File: src/rtl/sys_ctrl.sv
`default_nettype none
// ============================================================================
// Module  : sys_ctrl
// Brief   : Decodes UART command frames into register-file writes and reads,
//           and forwards read data to the TX FIFO.
// Rev     : 1.0  initial release
// ============================================================================
module sys_ctrl #(
    parameter int ADDR_WIDTH = 3,
    parameter int DATA_WIDTH = 8,
    parameter int RD_TIMEOUT = 4
) (
    input  logic                  clk,
    input  logic                  RST,
    input  logic [7:0]            RX_P_DATA,
    input  logic                  RX_D_VLD,
    output logic                  Wren,
    output logic                  Rden,
    output logic [ADDR_WIDTH-1:0] Address,
    output logic [DATA_WIDTH-1:0] WrData,
    input  logic [DATA_WIDTH-1:0] RdData,
    input  logic                  RdData_Valid,
    output logic [7:0]            TX_P_DATA,
    output logic                  TX_D_VLD,
    input  logic                  FIFO_FULL,
    output logic                  CMD_ERR
);

    localparam logic [7:0] CMD_WR = 8'hAA;
    localparam logic [7:0] CMD_RD = 8'hBB;
    localparam int CNT_W = (RD_TIMEOUT > 1) ? $clog2(RD_TIMEOUT) : 1;
    localparam logic [CNT_W-1:0] CNT_LAST = CNT_W'(RD_TIMEOUT - 1);

    typedef enum logic [2:0] {
        IDLE    = 3'd0,
        WR_ADDR = 3'd1,
        WR_DATA = 3'd2,
        RD_ADDR = 3'd3,
        RD_WAIT = 3'd4,
        TX_SEND = 3'd5
    } state_t;

    state_t                  state, state_next;
    logic [CNT_W-1:0]        rd_cnt, rd_cnt_next;
    logic [DATA_WIDTH-1:0]   rd_data, rd_data_next;
    logic                    wren_next, rden_next, tx_vld_next, err_next;
    logic [ADDR_WIDTH-1:0]   addr_next;
    logic [DATA_WIDTH-1:0]   wrdata_next;
    logic [7:0]              tx_data_next;
    logic                    addr_ok;

    // Address byte is legal only if no bit above the address field is set.
    assign addr_ok = (RX_P_DATA >> ADDR_WIDTH) == 8'd0;

    always_ff @(posedge clk or posedge RST) begin
        if (RST) begin
            state     <= IDLE;
            rd_cnt    <= '0;
            rd_data   <= '0;
            Wren      <= 1'b0;
            Rden      <= 1'b0;
            TX_D_VLD  <= 1'b0;
            CMD_ERR   <= 1'b0;
            Address   <= '0;
            WrData    <= '0;
            TX_P_DATA <= '0;
        end else begin
            state     <= state_next;
            rd_cnt    <= rd_cnt_next;
            rd_data   <= rd_data_next;
            Wren      <= wren_next;
            Rden      <= rden_next;
            TX_D_VLD  <= tx_vld_next;
            CMD_ERR   <= err_next;
            Address   <= addr_next;
            WrData    <= wrdata_next;
            TX_P_DATA <= tx_data_next;
        end
    end

    always_comb begin
        state_next   = state;
        rd_cnt_next  = rd_cnt;
        rd_data_next = rd_data;
        wren_next    = 1'b0;
        rden_next    = 1'b0;
        tx_vld_next  = 1'b0;
        err_next     = 1'b0;
        addr_next    = Address;
        wrdata_next  = WrData;
        tx_data_next = TX_P_DATA;

        case (state)
            IDLE: begin
                if (RX_D_VLD) begin
                    if (RX_P_DATA == CMD_WR)      state_next = WR_ADDR;
                    else if (RX_P_DATA == CMD_RD) state_next = RD_ADDR;
                    else                          err_next   = 1'b1;
                end
            end
            WR_ADDR, RD_ADDR: begin
                if (RX_D_VLD) begin
                    if (addr_ok) begin
                        addr_next = RX_P_DATA[ADDR_WIDTH-1:0];
                        if (state == WR_ADDR) begin
                            state_next = WR_DATA;
                        end else begin
                            state_next  = RD_WAIT;
                            rden_next   = 1'b1;
                            rd_cnt_next = '0;
                        end
                    end else begin
                        err_next   = 1'b1;
                        state_next = IDLE;
                    end
                end
            end
            WR_DATA: begin
                if (RX_D_VLD) begin
                    wren_next   = 1'b1;
                    wrdata_next = RX_P_DATA[DATA_WIDTH-1:0];
                    state_next  = IDLE;
                end
            end
            RD_WAIT: begin
                // Bytes arriving mid-read are dropped without disturbing the read.
                if (RX_D_VLD) err_next = 1'b1;
                if (RdData_Valid) begin
                    rd_data_next = RdData;
                    state_next   = TX_SEND;
                end else if (rd_cnt == CNT_LAST) begin
                    err_next    = 1'b1;
                    rd_cnt_next = '0;
                    state_next  = IDLE;
                end else begin
                    rd_cnt_next = rd_cnt + 1'b1;
                end
            end
            TX_SEND: begin
                if (RX_D_VLD) err_next = 1'b1;
                if (!FIFO_FULL) begin
                    tx_vld_next                  = 1'b1;
                    tx_data_next                 = '0;
                    tx_data_next[DATA_WIDTH-1:0] = rd_data;
                    state_next                   = IDLE;
                end
            end
            default: state_next = IDLE;
        endcase
    end

endmodule
`default_nettype wire

File: config.mk
export PLATFORM = asap7
export DESIGN_NAME = sys_ctrl
export DESIGN_NICKNAME = d
export VERILOG_FILES = /design/src/rtl/sys_ctrl.sv
export SDC_FILE = /design/constraint.sdc
export NUM_CORES = 1
export LEC_CHECK = 0
export CORE_MARGIN = 1
export CORE_UTILIZATION = 25
export CORNER = TC
export DETAILED_ROUTE_END_ITERATION = 8
export DONT_BUFFER_PORTS = 1
export GPL_TIMING_DRIVEN = 0
export PLACE_DENSITY = 0.39
export SLEW_MARGIN = 15
export SYNTH_ARGS = -nofsm -noshare
export SYNTH_HDL_FRONTEND = slang
export SYNTH_SLANG_ARGS = --single-unit
File: constraint.sdc
# times in ps, capacitances in fF
create_clock -name clk -period 570 [get_ports clk]
set_clock_uncertainty 20 [all_clocks]
set_input_delay 114 -clock clk [delete_from_list [all_inputs] [get_ports clk]]
set_output_delay 114 -clock clk [all_outputs]
set_load 3 [all_outputs]
File: asap7_excerpts/config.mk
# From asap7/config.mk (excerpt)
# A value set with ?= is a default, which the design's own settings replace.
export DONT_USE_CELLS          = *x1p*_ASAP7* *xp*_ASAP7*
export DONT_USE_CELLS          += SDF* ICG*
export PLACE_DENSITY ?= 0.60
export MIN_ROUTING_LAYER       ?= M2
export MIN_CLK_ROUTING_LAYER   ?= M4
export MAX_ROUTING_LAYER       ?= M7
File: asap7_excerpts/tech.lef
# From asap7/lef/asap7_tech_1x_201209.lef (excerpt)
LAYER M2
  TYPE ROUTING ;
  DIRECTION HORIZONTAL ;
  WIDTH 0.018 ;
  PITCH 0.045 0.036 ;
END M2
LAYER M3
  TYPE ROUTING ;
  DIRECTION VERTICAL ;
  PITCH 0.036 ;
  WIDTH 0.018 ;
END M3
LAYER M4
  TYPE ROUTING ;
  DIRECTION HORIZONTAL ;
  PITCH 0.048 ;
  WIDTH 0.024 ;
END M4
LAYER M5
  TYPE ROUTING ;
  DIRECTION VERTICAL ;
  PITCH 0.048 ;
  WIDTH 0.024 ;
END M5
LAYER M6
  TYPE ROUTING ;
  DIRECTION HORIZONTAL ;
  PITCH 0.064 ;
  WIDTH 0.032 ;
END M6
LAYER M7
  TYPE ROUTING ;
  DIRECTION VERTICAL ;
  PITCH 0.064 ;
  WIDTH 0.032 ;
  TYPE ROUTING ;
  DIRECTION VERTICAL ;
END M7
# From asap7/lef/asap7sc7p5t_28_R_1x_220121a.lef (excerpt)
SITE asap7sc7p5t
  CLASS CORE ;
  SIZE 0.054 BY 0.270 ;
END asap7sc7p5t
File: asap7_excerpts/setRC.tcl
# From asap7/setRC.tcl (excerpt)
# kohm/um and fF/um, for estimates until the routed wires are extracted.
set_layer_rc -layer M2 -resistance 4.62311E-02 -capacitance 1.84542E-01
set_layer_rc -layer M3 -resistance 3.63251E-02 -capacitance 1.53955E-01
set_layer_rc -layer M4 -resistance 2.03083E-02 -capacitance 1.89434E-01
set_layer_rc -layer M5 -resistance 1.93005E-02 -capacitance 1.71593E-01
set_layer_rc -layer M6 -resistance 1.18619E-02 -capacitance 1.76146E-01
set_layer_rc -layer M7 -resistance 1.25311E-02 -capacitance 1.47030E-01
set_wire_rc -signal -resistance 3.23151E-02 -capacitance 1.73323E-01
set_wire_rc -clock -resistance 5.13971E-02 -capacitance 1.44549E-01
File: asap7_excerpts/cells.lib
/* An excerpt, not the whole library; the values are those that the flow read. Cells: for some kinds
   of gate, the type with the most instances after synthesis of the first run. It also covers part
   of the worst setup path after synthesis of the first run. Some of that path's arcs have their
   delay table, in full. Where several tables fit an arc's edges, the slowest sets its delay; tables
   that set no delay on this path are left out. The other tables are samples, cut to their first
   index points. Units and nominal conditions, the same in each file, are given once. Other cells,
   attributes and tables are omitted. */
/* asap7/lib/NLDM/asap7sc7p5t_INVBUF_RVT_TT_nldm_220122.lib.gz */
library (asap7sc7p5t_INVBUF_RVT_TT_nldm_211120) {
  delay_model : table_lookup;
  capacitive_load_unit (1,ff);
  leakage_power_unit : "1pW";
  time_unit : "1ps";
  voltage_unit : "1V";
  input_threshold_pct_fall : 50;
  input_threshold_pct_rise : 50;
  nom_temperature : 25;
  nom_voltage : 0.7;
  output_threshold_pct_fall : 50;
  output_threshold_pct_rise : 50;
  slew_lower_threshold_pct_fall : 10;
  slew_lower_threshold_pct_rise : 10;
  slew_upper_threshold_pct_fall : 90;
  slew_upper_threshold_pct_rise : 90;
  operating_conditions (PVT_0P7V_25C) {
    process : 1;
    temperature : 25;
    voltage : 0.7;
  }
  cell (INVx1_ASAP7_75t_R) {
    area : 0.04374;
    leakage_power () {
      value : 51.1588;
    }
    pin (Y) {
      direction : output;
      function : "!A";
      max_capacitance : 46.08;
    }
    pin (A) {
      direction : input;
      capacitance : 0.619928;
      rise_capacitance : 0.619928;
      fall_capacitance : 0.619647;
    }
  }
}
/* asap7/lib/NLDM/asap7sc7p5t_OA_RVT_TT_nldm_211120.lib.gz */
library (asap7sc7p5t_OA_RVT_TT_nldm_211120) {
  lu_table_template (delay_template_7x7_x1) {
    variable_1 : input_net_transition;
    variable_2 : total_output_net_capacitance;
  }
  power_lut_template (power_template_7x7_x1) {
    variable_1 : input_transition_time;
    variable_2 : total_output_net_capacitance;
  }
  cell (OA21x2_ASAP7_75t_R) {
    area : 0.10206;
    leakage_power () {
      value : 177.822;
    }
    pin (Y) {
      direction : output;
      function : "(A1 * B) + (A2 * B)";
      max_capacitance : 92.16;
      timing () {
        related_pin : "B";
        timing_sense : positive_unate;
        timing_type : combinational;
        when : "(A1 * !A2)";
        cell_rise (delay_template_7x7_x1) {
          index_1 ("5, 10, 20, 40, 80, 160, 320");
          index_2 ("1.44, 2.88, 5.76, 11.52, 23.04, 46.08, 92.16");
          values ( \
            "21.7928, 25.4705, 31.8497, 43.6419, 66.6094, 112.272, 203.448", \
            "22.9436, 26.6196, 33.0126, 44.8115, 67.7867, 113.45, 204.626", \
            "25.2324, 28.9025, 35.2839, 47.0827, 70.0692, 115.737, 206.917", \
            "29.2952, 33.0099, 39.4472, 51.2875, 74.2873, 119.955, 211.137", \
            "35.3927, 39.2085, 45.718, 57.6294, 80.7269, 126.425, 217.599", \
            "43.9124, 47.909, 54.5765, 66.5786, 89.7647, 135.739, 226.766", \
            "55.1543, 59.5648, 66.5564, 78.8002, 101.9, 147.681, 239.123" \
          );
        }
      }
      internal_power () {
        related_pin : "B";
        when : "(!A1 * A2)";
        rise_power (power_template_7x7_x1) {
          index_1 ("5, 10, 20");
          index_2 ("1.44, 2.88, 5.76");
          values ( \
            "0.171632, 0.179926, 0.188341", \
            "0.167973, 0.176017, 0.184647", \
            "0.163838, 0.167562, 0.176935" \
          );
        }
      }
    }
    pin (A1) {
      direction : input;
      capacitance : 0.554684;
      rise_capacitance : 0.547145;
      fall_capacitance : 0.554684;
    }
    pin (A2) {
      direction : input;
      capacitance : 0.584891;
      rise_capacitance : 0.583924;
      fall_capacitance : 0.584891;
    }
    pin (B) {
      direction : input;
      capacitance : 0.572654;
      rise_capacitance : 0.572654;
      fall_capacitance : 0.565111;
    }
  }
}
/* asap7/lib/NLDM/asap7sc7p5t_SEQ_RVT_TT_nldm_220123.lib */
library (asap7sc7p5t_SEQ_RVT_TT_nldm_220123) {
  power_lut_template (passive_power_template_7x1) {
    variable_1 : input_transition_time;
  }
  cell (DFFASRHQNx1_ASAP7_75t_R) {
    area : 0.37908;
    leakage_power () {
      value : 288.555;
    }
    pin (QN) {
      direction : output;
      function : "IQN";
      max_capacitance : 46.08;
    }
    pin (CLK) {
      direction : input;
      capacitance : 0.462899;
      rise_capacitance : 0.462899;
      fall_capacitance : 0.461096;
      internal_power () {
        when : "(!D * !RESETN * !SETN * !QN)";
        rise_power (passive_power_template_7x1) {
          index_1 ("5, 10");
          values ( \
            "0.267014, 0.264108" \
          );
        }
      }
    }
    pin (D) {
      direction : input;
      capacitance : 0.561679;
      rise_capacitance : 0.561679;
      fall_capacitance : 0.558755;
    }
    pin (RESETN) {
      direction : input;
      capacitance : 0.73979;
      rise_capacitance : 0.73979;
      fall_capacitance : 0.737324;
    }
    pin (SETN) {
      direction : input;
      capacitance : 1.07945;
      rise_capacitance : 1.07724;
      fall_capacitance : 1.07945;
    }
    ff (IQN,IQNN) {
      clear : "!SETN";
      clocked_on : "CLK";
      next_state : "!D";
      preset : "!RESETN";
    }
  }
}
/* asap7/lib/NLDM/asap7sc7p5t_SIMPLE_RVT_TT_nldm_211120.lib.gz */
library (asap7sc7p5t_SIMPLE_RVT_TT_nldm_211120) {
  lu_table_template (delay_template_7x7_x1) {
    variable_1 : input_net_transition;
    variable_2 : total_output_net_capacitance;
  }
  cell (NAND2x1_ASAP7_75t_R) {
    area : 0.08748;
    leakage_power () {
      value : 91.2355;
    }
    pin (Y) {
      direction : output;
      function : "(!A) + (!B)";
      max_capacitance : 46.08;
      timing () {
        related_pin : "B";
        timing_sense : negative_unate;
        timing_type : combinational;
        cell_rise (delay_template_7x7_x1) {
          index_1 ("5, 10, 20, 40, 80, 160, 320");
          index_2 ("0.72, 1.44, 2.88, 5.76, 11.52, 23.04, 46.08");
          values ( \
            "8.419, 11.4826, 17.3441, 28.825, 51.5979, 97.0323, 187.847", \
            "10.162, 13.1686, 19.0423, 30.5922, 53.3917, 98.8044, 189.635", \
            "13.3084, 16.7799, 22.6515, 34.1504, 57.0868, 102.469, 193.251", \
            "17.7759, 22.5123, 29.8862, 41.8162, 64.6018, 110.272, 200.694", \
            "24.1527, 30.6965, 40.686, 55.8825, 79.3889, 124.63, 215.237", \
            "33.4962, 42.2914, 56.0224, 77.1194, 108.249, 155.287, 246.146", \
            "47.5216, 58.9688, 78.0247, 106.629, 149.89, 212.137, 307.112" \
          );
        }
      }
    }
    pin (A) {
      direction : input;
      capacitance : 0.990183;
      rise_capacitance : 0.990183;
      fall_capacitance : 0.953971;
    }
    pin (B) {
      direction : input;
      capacitance : 0.990331;
      rise_capacitance : 0.988843;
      fall_capacitance : 0.990331;
    }
  }
  cell (OR2x2_ASAP7_75t_R) {
    area : 0.08748;
    leakage_power () {
      value : 150.186;
    }
    pin (Y) {
      direction : output;
      function : "(A) + (B)";
      max_capacitance : 92.16;
    }
    pin (A) {
      direction : input;
      capacitance : 0.506717;
      rise_capacitance : 0.495458;
      fall_capacitance : 0.506717;
    }
    pin (B) {
      direction : input;
      capacitance : 0.520764;
      rise_capacitance : 0.520764;
      fall_capacitance : 0.519559;
    }
  }
  cell (OR5x1_ASAP7_75t_R) {
    area : 0.11664;
    pin (Y) {
      direction : output;
      function : "(A) + (B) + (C) + (D) + (E)";
      max_capacitance : 46.08;
      timing () {
        related_pin : "E";
        timing_sense : positive_unate;
        timing_type : combinational;
        cell_fall (delay_template_7x7_x1) {
          index_1 ("5, 10, 20, 40, 80, 160, 320");
          index_2 ("0.72, 1.44, 2.88, 5.76, 11.52, 23.04, 46.08");
          values ( \
            "45.4282, 49.9858, 57.2298, 69.0952, 89.6148, 127.793, 202.651", \
            "46.5301, 51.051, 58.3369, 70.1981, 90.7104, 128.885, 203.747", \
            "48.4148, 52.9409, 60.2208, 72.0801, 92.6114, 130.787, 205.631", \
            "51.6454, 56.1852, 63.4548, 75.3126, 95.836, 134.026, 208.878", \
            "56.4926, 61.1164, 68.4875, 80.4544, 101.062, 139.182, 214.048", \
            "62.7173, 67.5539, 75.1443, 87.3886, 108.389, 146.953, 221.826", \
            "71.0968, 76.2651, 84.3625, 97.1768, 118.579, 157.382, 232.573" \
          );
        }
      }
    }
    pin (A) {
      direction : input;
      capacitance : 0.516661;
      rise_capacitance : 0.516661;
      fall_capacitance : 0.515297;
    }
    pin (B) {
      direction : input;
      capacitance : 0.469667;
      rise_capacitance : 0.458156;
      fall_capacitance : 0.469667;
    }
    pin (C) {
      direction : input;
      capacitance : 0.468006;
      rise_capacitance : 0.456165;
      fall_capacitance : 0.468006;
    }
    pin (D) {
      direction : input;
      capacitance : 0.468636;
      rise_capacitance : 0.457041;
      fall_capacitance : 0.468636;
    }
    pin (E) {
      direction : input;
      capacitance : 0.505944;
      rise_capacitance : 0.493509;
      fall_capacitance : 0.505944;
    }
  }
}
# Word level (Yosys, flattened, before mapping)
# Index checks and enable logic that the tools add are counted.
# word_totals
register_bits	36
input_bits	21
output_inout_bits	23
elab_cells	72
# classes
n_addsub	1
eq_ne	17
muxes	33
bitwise_logic	1
n_reduce_logical	10
# op_table
cell	n
3-bit 2-to-1 mux	10
8-bit equality test, second input constant	2
1-bit 2-to-1 mux	15
3-bit case mux with 5 select lines	1
2-bit inequality test, second input constant	7
2-bit 2-to-1 mux	5
8-bit zero test	1
3-bit by 2-bit equality test with 1-bit output, second input constant	2
3-bit equality test, second input constant	2
3-bit inequality test, second input constant	2
2-bit AND reduction	3
6-bit AND reduction	1
5-bit AND reduction	1
1-bit case mux with 4 select lines	1
2-bit case mux with 2 select lines	1
3-bit by 1-bit equality test with 1-bit output, second input constant	1
3-bit zero test	1
3-bit AND reduction	1
2-bit by 1-bit adder with 2-bit output, second input constant	1
2-bit equality test, second input constant	1
2-bit nonzero test	1
2-bit OR reduction	1
1-bit inverter	1

# Longest topological paths before layout
# Gate-level depths: netlist of the first run.
# depth
word_depth	5
mapped_depth	7
mapped_depth_nobuf	5

# Least setup slack after synthesis of the first run
# Ideal clock, no wire load.
# synth_timing
path_type	input to register
from	input port RX_P_DATA[7]
to	register Address[0]
setup_ps	18.8
arrival_ps	268.2
required_time_ps	531.2
path_slack_ps	263.0
cell_stages	4
path_cell_list	OR5x1 -> OR4x2 -> NAND2x1 -> OA21x2
# synth_between
elab_chain_len	2
# synth_lines
item	line	source
start, declared	15	input logic [7:0] RX_P_DATA,
8-bit zero test	53	assign addr_ok = (RX_P_DATA >> ADDR_WIDTH) == 8'd0;
3-bit AND reduction (no line)	--	
end signal, assigned	75	Address <= addr_next;
end, declared	19	output logic [ADDR_WIDTH-1:0] Address,
# No other way between the ends.
# A chain may end at the register's enable or synchronous reset.

# Final worst setup path of the first run
# layout_timing
from	register state[0]
to	register TX_P_DATA[4]
# layout_between
elab_chain_len	2
# layout_lines
item	line	source
start, declared	43	state_t state, state_next;
start signal, assigned	68	state <= state_next;
3-bit equality test	93	case (state)
2-bit AND reduction (no line)	--	
end signal, assigned	77	TX_P_DATA <= tx_data_next;
end, declared	23	output logic [7:0] TX_P_DATA,
# No other way between the ends.

# The excerpt's cells in the synthesized netlist of the first run
# synth_cell_usage
cell_type	n	total_area_um2
DFFASRHQNx1	36	13.647
INVx1	34	1.487
OA21x2	30	3.062
NAND2x1	23	2.012
OR2x2	9	0.787
OR5x1	2	0.233
other types (24)	39	4.053
total	173	25.282

# Worst setup path after synthesis of the first run, arc by arc
# Ideal clock, no wire load.
# synth_path_start
path_type	input to register
input_arrival_ps	114.0
# synth_arcs
cell_type	arc	edge_in_out	input_slew_ps	load_fF	arc_delay_ps
OR5x1	E -> Y	fall -> fall	0.0	3.17	57.3
OR4x2	D -> Y	fall -> fall	33.4	4.73	60.1
NAND2x1	B -> Y	fall -> rise	29.1	0.57	14.5
OA21x2	B -> Y	rise -> rise	16.9	0.56	22.3
# synth_capture
arrival_ps	268.2
required_time_ps	531.2
path_slack_ps	263.0

==> reports/summary.json, run 1 <==
{
  "cts_hold_buffers": 0,
  "postSynthAreaPerCell_um2": 0.1461,
  "synth.yosys.warnings": 1,
  "report.final.slew_viol_count": 0,
  "initial_utilization_pct": 26.04,
  "die-width_um": 12.06,
  "vdd_drop_max_mv": 1.314,
  "vias_per_cell": 5.420,
  "worst_path_largest_cell_delay_ps": 85,
  "fin_setup_tns_ps": 0,
  "finalHoldViolCount": 0,
  "timing.critical_path.cells": "INVx1 -> AND4x1 -> BUFx3 -> BUFx4f -> OA21x2",
  "route.final.wire_length_um": 485,
  "synth_top_cells_by_count": "DFFASRHQNx1_ASAP7_75t_R (36), INVx1_ASAP7_75t_R (34), OA21x2_ASAP7_75t_R (30)",
  "fp.coreArea_um2": 97.10,
  "slew_headroom_pct": 72.57,
  "reg2reg_depth": 5,
  "via_count_of_the_first_global_routing_pass": 1489,
  "detailroute.wirelength.m4_um": 40,
  "grt_setup_unrepaired": "false",
  "worst-setup-path-type": "flop to flop",
  "min-delay-path-class": "primary input to asynchronous set/reset pin",
  "power_per_cell_area_nw_per_um2": 7607,
  "grt_first_pass_wirelength_um": 779,
  "drt.antenna.violating_nets": 0,
  "route.m3.wl_um": 217,
  "cts_root_buffer": "BUFx2_ASAP7_75t_R",
  "io_pins": 44,
  "synthMostInstantiatedCell": "DFFASRHQNx1_ASAP7_75t_R",
  "final_min_period_ps": 287.7,
  "overall_die_area_um2": 145.3,
  "end_kind": "flop",
  "worst-path-max-fanout": 10,
  "crit_arrival_ps": 304,
  "crit_path_start_kind": "flop",
  "cts_buffers": 5,
  "pin_count_of_the_biggest_net_entering_global_routing": 20,
  "timing.critical_path.slowest_stage_cell": "DFFASRHQNx1_ASAP7_75t_R",
  "first_iter_violations": 19,
  "critical_path_required_ps": 587,
  "topRoutingLayerUsed": "M5",
  "detailroute.via_count": 1561,
  "synth-seq-cells": 36,
  "drt_drc_violations_left": 0,
  "avgRoutedWirePerCell_um": 1.684,
  "setup_violations": 0,
  "grt_overflow": 0,
  "cts_num_sinks": 36,
  "synth-seq-area-share_pct": 53.98,
  "antenna_cells_inserted": 0,
  "ys_dominant_reg_cell": "DFFASRHQNx1_ASAP7_75t_R",
  "maxClockFrequency_mhz": 3476,
  "hpwl_um": 372,
  "die_h_um": 12.06,
  "layout_worst_path_cycle_share_pct": 50.47,
  "wl_m2_um": 191,
  "synthDominantAreaCellType": "DFFASRHQNx1_ASAP7_75t_R",
  "leakagePower_uw": 0.02003,
  "path_clk_slew_ps": 33,
  "synthDistinctLibCells": 30,
  "gp_congestion": 0.4882,
  "cts_tree": "built",
  "postCtsSetupBuffers": 0,
  "numPortBuffers": 0,
  "layout-drive-gt1-share_pct": 30.09,
  "mappedNetlistArea_um2": 25.28,
  "synth_top_area_share_pct": 53.98,
  "syn_inst": 173,
  "drv_cap": 0,
  "timing_worst_slew_pin_value_ps": 87.78,
  "largest_cells_by_area_after_synthesis": "DFFASRHQNx1_ASAP7_75t_R (54%), OA21x2_ASAP7_75t_R (12%), NAND2x1_ASAP7_75t_R (8.0%)",
  "rows": 36,
  "ctsLongestPathBuffers": 2,
  "fin_nets": 237,
  "postCtsResizedCells": 0,
  "syn_to_final_growth_pct": 17.99,
  "drt-pass1-iter-count": 4,
  "grt.total_usage_pct": 4.263,
  "result_of_the_run": "finished clean",
  "num-fill-cells": 474,
  "asyncSetResetFlopFracSynth_pct": 100.0,
  "clkLatencyLatePin_ps": 51,
  "h-tree-depth": 2,
  "finalCoreUtilization_pct": 30.72
}
==> critical path: cells and delay by family (launching register included) <==
family / cells / cell delay [ps]
DFF: 1 / 85
AOI/OAI and AO/OA: 1 / 23
and+or+nand+nor: 1 / 39
buffers and inverters: 3 / 103
==> sequential cells by signal (all words and copies together) (netlist names) <==
name,flops
TX_D_VLD,1
Rden,1
Wren,1
rd_cnt,2
TX_P_DATA,8
rd_data,8
WrData,8
CMD_ERR,1
state,3
Address,3
==> logic make-up after synthesis <==
family                 count (synthesis)  share of synthesized area (%)
AND/OR/NAND/NOR                       53                          19.26
buffers and inverters                 43                          9.400
AO/OA/AOI/OAI                         39                          16.55
flip-flops                            36                          53.98
XOR/XNOR                               1                         0.6344
other                                  1                         0.1730
==> stage by stage <==
stage / hold WS (ps) / area, µm² / setup WS, ps / cells / total power, µW
2_1_floorplan: 38.09 / 26.81 / 263.0 / 208 / 179.2
3_3_place_gp: 41.53 / 28.91 / 254.1 / 280 / 188.3
3_5_place_dp: 40.89 / 29.19 / 252.9 / 281 / 188.5
4_1_cts: 34.66 / 29.83 / 278.6 / 288 / 230.3
5_1_grt: 33.04 / 29.83 / 273.4 / 288 / 236.8
6_report: 34.07 / 29.83 / 282.3 / 288 / 226.9
==> where the power goes <==
group	internal, µW	switching [µW]
logic	36.9	49.7
clock network	18.0	23.7
registers	89.1	9.48
==> layout make-up <==
| class | count | area, µm² | share of cell area [%] |
|---|---|---|---|
| flip-flops and latches | 36 | 13.65 | 45.75 |
| multi-input cells | 93 | 9.215 | 30.89 |
| well taps | 72 | 2.100 | 7.038 |
| inverters | 36 | 1.677 | 5.621 |
| tie cells | 36 | 1.575 | 5.279 |
| plain buffers | 7 | 0.7144 | 2.395 |
| clock buffers | 7 | 0.6415 | 2.151 |
| repair buffers | 1 | 0.2624 | 0.8798 |
==> path summary, 6_finish.rpt <==
| path | startpoint | to | slack [ps] |
|---|---|---|---|
| worst min-delay path | RST | rd_data[0] | 34 |
| worst min register to register | rd_cnt[1] | rd_cnt[1] | 39 |
| max in group asynchronous | RST | state[2] | 430 |
| min in group clk | rd_cnt[1] | rd_cnt[1] | 39 |
| worst max register to register | state[0] | TX_P_DATA[4] | 282 |
| worst max-delay path | state[0] | TX_P_DATA[4] | 282 |
==> layer usage <==
metal  global-route usage (%)  vias to the layer above
M1                          -                      600
M2                      9.145                      868
M3                      7.629                       60
M4                      2.199                       33
M5                      2.160                        0
M6                          0                        0
M7                          0                        -
==> placed cells by master, fill, tap and decap left out, types with 3 or more instances in the layout <==
cell,instances
DFFASRHQNx1_ASAP7_75t_R,36
TIEHIx1_ASAP7_75t_R,36
INVx1_ASAP7_75t_R,33
OA21x2_ASAP7_75t_R,30
NAND2x1_ASAP7_75t_R,23
OR2x2_ASAP7_75t_R,9
BUFx2_ASAP7_75t_R,7
AND4x1_ASAP7_75t_R,5
OR3x1_ASAP7_75t_R,4
BUFx3_ASAP7_75t_R,3
OR4x1_ASAP7_75t_R,3
Power figures use the tool's default switching activity.
==> inputs of run 2 (changes only) <==
--- a/config.mk
+++ b/config.mk
@@ -5,6 +5,7 @@
 export SDC_FILE = /design/constraint.sdc
 export NUM_CORES = 1
 export LEC_CHECK = 0
+export ABC_AREA = 1
 export CORE_MARGIN = 1
 export CORE_UTILIZATION = 25
 export CORNER = TC
==> constraint.sdc (replaced) <==
# times in ps, capacitances in fF
create_clock -name clk -period 288 [get_ports clk]
set_clock_uncertainty 20 [all_clocks]
set_input_delay 57.6 -clock clk [delete_from_list [all_inputs] [get_ports clk]]
set_output_delay 57.6 -clock clk [all_outputs]
set_load 3 [all_outputs]
==> run 2 against run 1 <==
Compared with the run above:
- sequential power up 100%
- maximum frequency up 4.0%
- utilization up 1.5 points
- clock power up 150%
- critical path depth up 2
- critical path type unchanged
- highest routed layer unchanged
==> reports/summary.json, run 2 <==
{
  "result_of_the_run": "finished clean",
  "hpwl_um": 424.8,
  "grt.total_usage_pct": 4.434,
  "dpl_worst_slack_ps": 13.78,
  "h-tree-depth": 2,
  "cts_tree": "built",
  "timing_worst_slew_pin_value_ps": 84.95,
  "worst_path_dominant_cell_family": "simple AND/OR/NAND/NOR gates",
  "clkLatencyLatePin_ps": 56,
  "synth-seq-cells": 36,
  "layout-drive-gt1-share_pct": 28.37,
  "synthDominantAreaCellType": "DFFASRHQNx1_ASAP7_75t_R",
  "postSynthAreaPerCell_um2": 0.1415,
  "maxClockFrequency_mhz": 3614,
  "mappedNetlistArea_um2": 29.01,
  "die_h_um": 12.77,
  "numPortBuffers": 0,
  "worst_path_largest_cell_delay_ps": 76,
  "synth.yosys.warnings": 1,
  "path_clk_slew_ps": 23,
  "timing.critical_path.slowest_stage_cell": "DFFASRHQNx1_ASAP7_75t_R",
  "largest_cells_by_area_after_synthesis": "DFFASRHQNx1_ASAP7_75t_R (47%), NAND2x1_ASAP7_75t_R (8.7%), NOR2x1_ASAP7_75t_R (7.8%)",
  "slew_headroom_pct": 73.45,
  "layout_worst_path_cycle_share_pct": 96.07,
  "cts_buffers": 5,
  "first_iter_violations": 29,
  "grt_setup_unrepaired": "false",
  "critical_path_required_ps": 308,
  "grt_overflow": 0,
  "die-width_um": 12.77,
  "synth_top_cells_by_count": "DFFASRHQNx1_ASAP7_75t_R (36), INVx1_ASAP7_75t_R (36), NAND2x1_ASAP7_75t_R (29)",
  "crit_path_start_kind": "flop",
  "drt.antenna.violating_nets": 0,
  "fin_nets": 302,
  "drt-pass1-iter-count": 2,
  "gp_congestion": 0.5236,
  "timing.critical_path.cells": "INVx3 -> NAND2x2 -> NOR2x2 -> NAND2x2 -> BUFx6f -> NAND2x1 -> OA21x2",
  "postCtsSetupBuffers": 0,
  "cell_type_with_the_highest_occurrence_count_on_the_critical_path": "NAND2x2_ASAP7_75t_R",
  "asyncSetResetFlopFracSynth_pct": 100.0,
  "vdd_drop_max_mv": 4.203,
  "most-common-layout-cells": "DFFASRHQNx1_ASAP7_75t_R (36), TIEHIx1_ASAP7_75t_R (36), INVx1_ASAP7_75t_R (35), BUFx2_ASAP7_75t_R (35), NAND2x1_ASAP7_75t_R (29)",
  "layout_top_registers": "TX_P_DATA x8, WrData x8, rd_data x8",
  "synthDistinctLibCells": 29,
  "fp.coreArea_um2": 113.2,
  "rows": 39,
  "crit_arrival_ps": 297,
  "vias_per_cell": 5.161,
  "grt_first_pass_wirelength_um": 896,
  "setup_violations": 0,
  "via_count_of_the_first_global_routing_pass": 1782,
  "syn_to_final_growth_pct": 25.53,
  "final_min_period_ps": 276.7,
  "cts_root_buffer": "BUFx4_ASAP7_75t_R",
  "syn_inst": 205,
  "drv_cap": 0,
  "drt_drc_violations_left": 0,
  "ctsLongestPathBuffers": 2,
  "critical_path_buf_inv_count": 2,
  "worst-path-max-fanout": 10,
  "worst-setup-path-type": "flop to flop",
  "min-delay-path-class": "primary input to flop",
  "initial_utilization_pct": 25.64,
  "ys_dominant_reg_cell": "DFFASRHQNx1_ASAP7_75t_R",
  "detailroute.via_count": 1858,
  "antenna_cells_inserted": 0,
  "avgRoutedWirePerCell_um": 1.589,
  "cts_num_sinks": 36,
  "synth-seq-area-share_pct": 47.04,
  "layout_setup_ws_ps": 11.33,
  "fin_setup_tns_ps": 0,
  "route.final.wire_length_um": 572,
  "report.final.slew_viol_count": 0,
  "overall_die_area_um2": 163.1,
  "pin_count_of_the_biggest_net_entering_global_routing": 26,
  "power_per_cell_area_nw_per_um2": 14040,
  "ff2ff_setup_slack_ps": 11,
  "synth_top_area_share_pct": 47.04,
  "leakagePower_uw": 0.02518,
  "io_pins": 44,
  "end_kind": "flop",
  "finalHoldViolCount": 0
}
==> run 2: cell types whose count changed after synthesis, sizes merged, moves of 3 or more <==
cell and change:
AOI21 +3, OR3 -3, OA21 -21, NAND3 +7
INV +5, AO21 +13, OR4 -4, AND4 -4
OR2 -10, AND2 +6, NOR2 +26, OAI21 +12
NAND2 +8
==> run 2: worst register-to-register path, stage delays in order (launching register included) <==
cell and delay [ps]:
DFFASRHQNx1_ASAP7_75t_R 76, INVx3_ASAP7_75t_R 30, NAND2x2_ASAP7_75t_R 21, NOR2x2_ASAP7_75t_R 18, NAND2x2_ASAP7_75t_R 27, BUFx6f_ASAP7_75t_R 32, NAND2x1_ASAP7_75t_R 14, OA21x2_ASAP7_75t_R 23
==> run 2: cells by family (layout without fill, tap and decap cells) <==
logic type	count (synthesis)	in the layout	share of synthesized area, %
flip-flops	36	36	47.04
AND/OR/NAND/NOR	80	80	27.69
other	1	36	0.1508
buffers and inverters	46	88	9.749
XOR/XNOR	2	2	1.106
AO/OA/AOI/OAI	40	40	14.27
==> run 2: area by class of cell <==
class / instances / area, µm²
timing repair buffer: 34 / 2.726
multi-input combinational: 122 / 12.50
sequential: 36 / 13.65
tap: 78 / 2.274
buffer: 5 / 0.8311
clock buffer: 7 / 0.7873
clock inverter: 1 / 0.07290
inverter: 41 / 2.012
tie: 36 / 1.575
fill: 566 / 76.73
==> run 2: power by group <==
part	total [µW]	switching, µW	internal, µW
clock network	103	52.2	50.7
logic	206	125	80.7
registers	202	23.4	179
total	511	201	310
==> run 2: repair_timing <==
| item | 4_1_cts | 5_1_grt |
|---|---|---|
| resized for setup | 0 | 0 |
| hold endpoints to repair | 31 | 6 |
| hold buffers | 27 | 6 |
==> run 2: worst paths after layout <==
kind,startpoint,depth (start not counted),to
setup / recovery,state[2],7,rd_data[0]
hold / removal,RX_P_DATA[0],3,Address[0]
setup reg to reg,state[2],7,rd_data[0]
hold reg to reg,Address[2],1,Address[2]
max in group asynchronous,RST,4,WrData[4]
min in group asynchronous,RST,4,rd_data[0]
==> run 2: metrics by stage <==
stage	cell area [µm²]	cells	util, %	power, µW	hold WS [ps]
3_3_place_gp	32.82	318	29.00	404.2	36.04
3_5_place_dp	33.15	319	29.30	405.4	34.35
4_1_cts	35.98	354	31.80	516.9	0.4731
5_1_grt	36.42	360	32.19	534.7	0.006828
6_report	36.42	360	32.19	511.2	2.064
2_1_floorplan	30.55	240	-	384.9	34.86
==> run 2: metal layers <==
metal  up-vias  routed length [µm]  global-route usage (%)
M1         737                   -                       -
M5           0                  37                   1.981
M4          31                  35                   1.846
M3          72                 265                   8.580
M7           -                   0                       0
M6           0                   0                       0
M2        1018                 233                   9.425
==> inputs of run 3 (changes only) <==
--- a/config.mk
+++ b/config.mk
@@ -9,6 +9,7 @@
 export CORE_MARGIN = 1
 export CORE_UTILIZATION = 25
 export CORNER = TC
+export CTS_BUF_LIST = BUFx8_ASAP7_75t_R
 export DETAILED_ROUTE_END_ITERATION = 8
 export DONT_BUFFER_PORTS = 1
 export GPL_TIMING_DRIVEN = 0
==> run 3 against run 2 <==
Compared with the run above:
- global-route usage unchanged
- flip-flop and latch count unchanged
- sequential share of layout area increased by 0.87 points
- utilization decreased by 0.73 points
- largest power group is now sequential cells
- non-clock buffer count decreased by 14
- critical endpoint unchanged
- maximum frequency increased by 0.58%
- design area decreased by 2.3%
- critical path depth unchanged
- highest routed layer unchanged
- die area unchanged
- hold slack improved by 1.8 ps
- count of clock-buffer cells in the layout decreased by 2
==> reports/summary.json, run 3 (synthesized netlist as in run 2, its figures left out) <==
{
  "result_of_the_run": "finished clean",
  "postCtsSetupBuffers": 0,
  "leakagePower_uw": 0.02444,
  "numPortBuffers": 0,
  "report.final.slew_viol_count": 0,
  "end_kind": "flop",
  "via_count_of_the_first_global_routing_pass": 1745,
  "vdd_drop_max_mv": 4.725,
  "drt-pass1-iter-count": 2,
  "drt_drc_violations_left": 0,
  "drt.antenna.violating_nets": 0,
  "slew_headroom_pct": 73.47,
  "maxClockFrequency_mhz": 3635,
  "crit_path_start_kind": "flop",
  "cts_hold_buffers": 19,
  "final_min_period_ps": 275.1,
  "syn_to_final_growth_pct": 22.66,
  "vias_per_cell": 5.162,
  "antenna_cells_inserted": 0,
  "fp.coreArea_um2": 113.2,
  "grt_setup_unrepaired": "false",
  "worst-path-max-fanout": 10,
  "final-instance-count-excl-fill": 346,
  "clkLatencyLatePin_ps": 48,
  "cell_type_with_the_highest_occurrence_count_on_the_critical_path": "NAND2x2_ASAP7_75t_R",
  "detailroute.via_count": 1786,
  "power_per_cell_area_nw_per_um2": 14630,
  "initial_utilization_pct": 25.64,
  "area_after_detailed_placement_um2": 33.15,
  "topRoutingLayerUsed": "M5",
  "grt_first_pass_wirelength_um": 889,
  "cts_num_sinks": 36,
  "setup_violations": 0,
  "dp_cells": 319,
  "h-tree-depth": 2,
  "route.m3.wl_um": 257,
  "crit_arrival_ps": 286,
  "timing.critical_path.cells": "INVx3 -> NAND2x2 -> NOR2x2 -> NAND2x2 -> BUFx6f -> NAND2x1 -> OA21x2",
  "most-common-layout-cells": "DFFASRHQNx1_ASAP7_75t_R (36), TIEHIx1_ASAP7_75t_R (36), INVx1_ASAP7_75t_R (36), NAND2x1_ASAP7_75t_R (29), NOR2x1_ASAP7_75t_R (26)",
  "layout-drive-gt1-share_pct": 24.25,
  "min-delay-path-class": "primary input to flop",
  "io_pins": 44,
  "layout_top_registers": "TX_P_DATA x8, WrData x8, rd_data x8",
  "ctsLongestPathBuffers": 2,
  "postCtsResizedCells": 0,
  "overall_die_area_um2": 163.1,
  "path_clk_slew_ps": 15,
  "drv_cap": 0,
  "grt.total_usage_pct": 4.434,
  "route.final.wire_length_um": 566,
  "cts_root_buffer": "BUFx8_ASAP7_75t_R",
  "worst_path_dominant_cell_family": "simple AND/OR/NAND/NOR gates",
  "detailroute.wirelength.m4_um": 36,
  "avgRoutedWirePerCell_um": 1.636,
  "stdcell_area_um2": 35.59,
  "rows": 39,
  "finalHoldViolCount": 0,
  "fin_setup_tns_ps": 0,
  "gp_congestion": 0.5236,
  "cts_tree": "built",
  "timing_worst_slew_pin_value_ps": 84.89,
  "critical_path_buf_inv_count": 2,
  "die_h_um": 12.77,
  "layout_worst_path_cycle_share_pct": 95.51,
  "wl_m2_um": 230,
  "worst_path_largest_cell_delay_ps": 74,
  "pin_count_of_the_biggest_net_entering_global_routing": 26,
  "hpwl_um": 424.8,
  "timing.critical_path.slowest_stage_cell": "DFFASRHQNx1_ASAP7_75t_R",
  "critical_path_required_ps": 299,
  "first_iter_violations": 32,
  "die-width_um": 12.77,
  "fin_nets": 288,
  "grt_overflow": 0,
  "worst-setup-path-type": "flop to flop",
  "cts_buffers": 5
}
## run 3: cell types whose count changed in the layout (fill, tap and decap cells not counted), sizes merged
| cell | delta |
|---|---|
| INV | +2 |
| BUF | -16 |
## run 3: per-stage QoR
step	setup WS (ps)	power [µW]	hold slack, ps	utilization [%]
finish	12.93	520.8	3.826	31.45
global route	3.670	544.9	2.782	31.45
CTS	12.62	528.4	2.677	31.45
detailed placement	13.78	405.4	34.35	29.30
global placement	14.76	404.2	36.04	29.00
floorplan	33.25	384.9	34.86	-
## run 3: worst paths after layout
kind,start,to,slack [ps],cells past startpoint
worst max-delay path,state[2],rd_data[0],13,7
worst min-delay path,RX_P_DATA[7],Rden,4,2
worst max register to register,state[2],rd_data[0],13,7
worst min register to register,Address[2],Address[2],36,1
max in group asynchronous,RST,TX_P_DATA[4],179,4
min in group asynchronous,RST,Address[2],15,3
## run 3: layer usage
layer,up-vias,global-route usage [%]
M7,-,0
M6,0,0
M5,0,2.408
M4,33,1.846
M3,69,8.189
M2,975,9.514
M1,709,-
## run 3: final cells by class
cell class / count / area [µm²]
Fill cell: 561 / 77.57
Sequential cell: 36 / 13.65
Multi-Input combinational cell: 122 / 12.50
Tap cell: 78 / 2.274
Inverter: 41 / 2.012
Timing Repair Buffer: 20 / 1.706
Tie cell: 36 / 1.575
Clock buffer: 5 / 0.8748
Buffer: 5 / 0.8311
Clock inverter: 3 / 0.1750
## run 3: where the power goes
part	internal (µW)	total, µW	switching [µW]
clock network	62.0	116	54.1
registers	180	203	23.4
logic	77.3	202	124
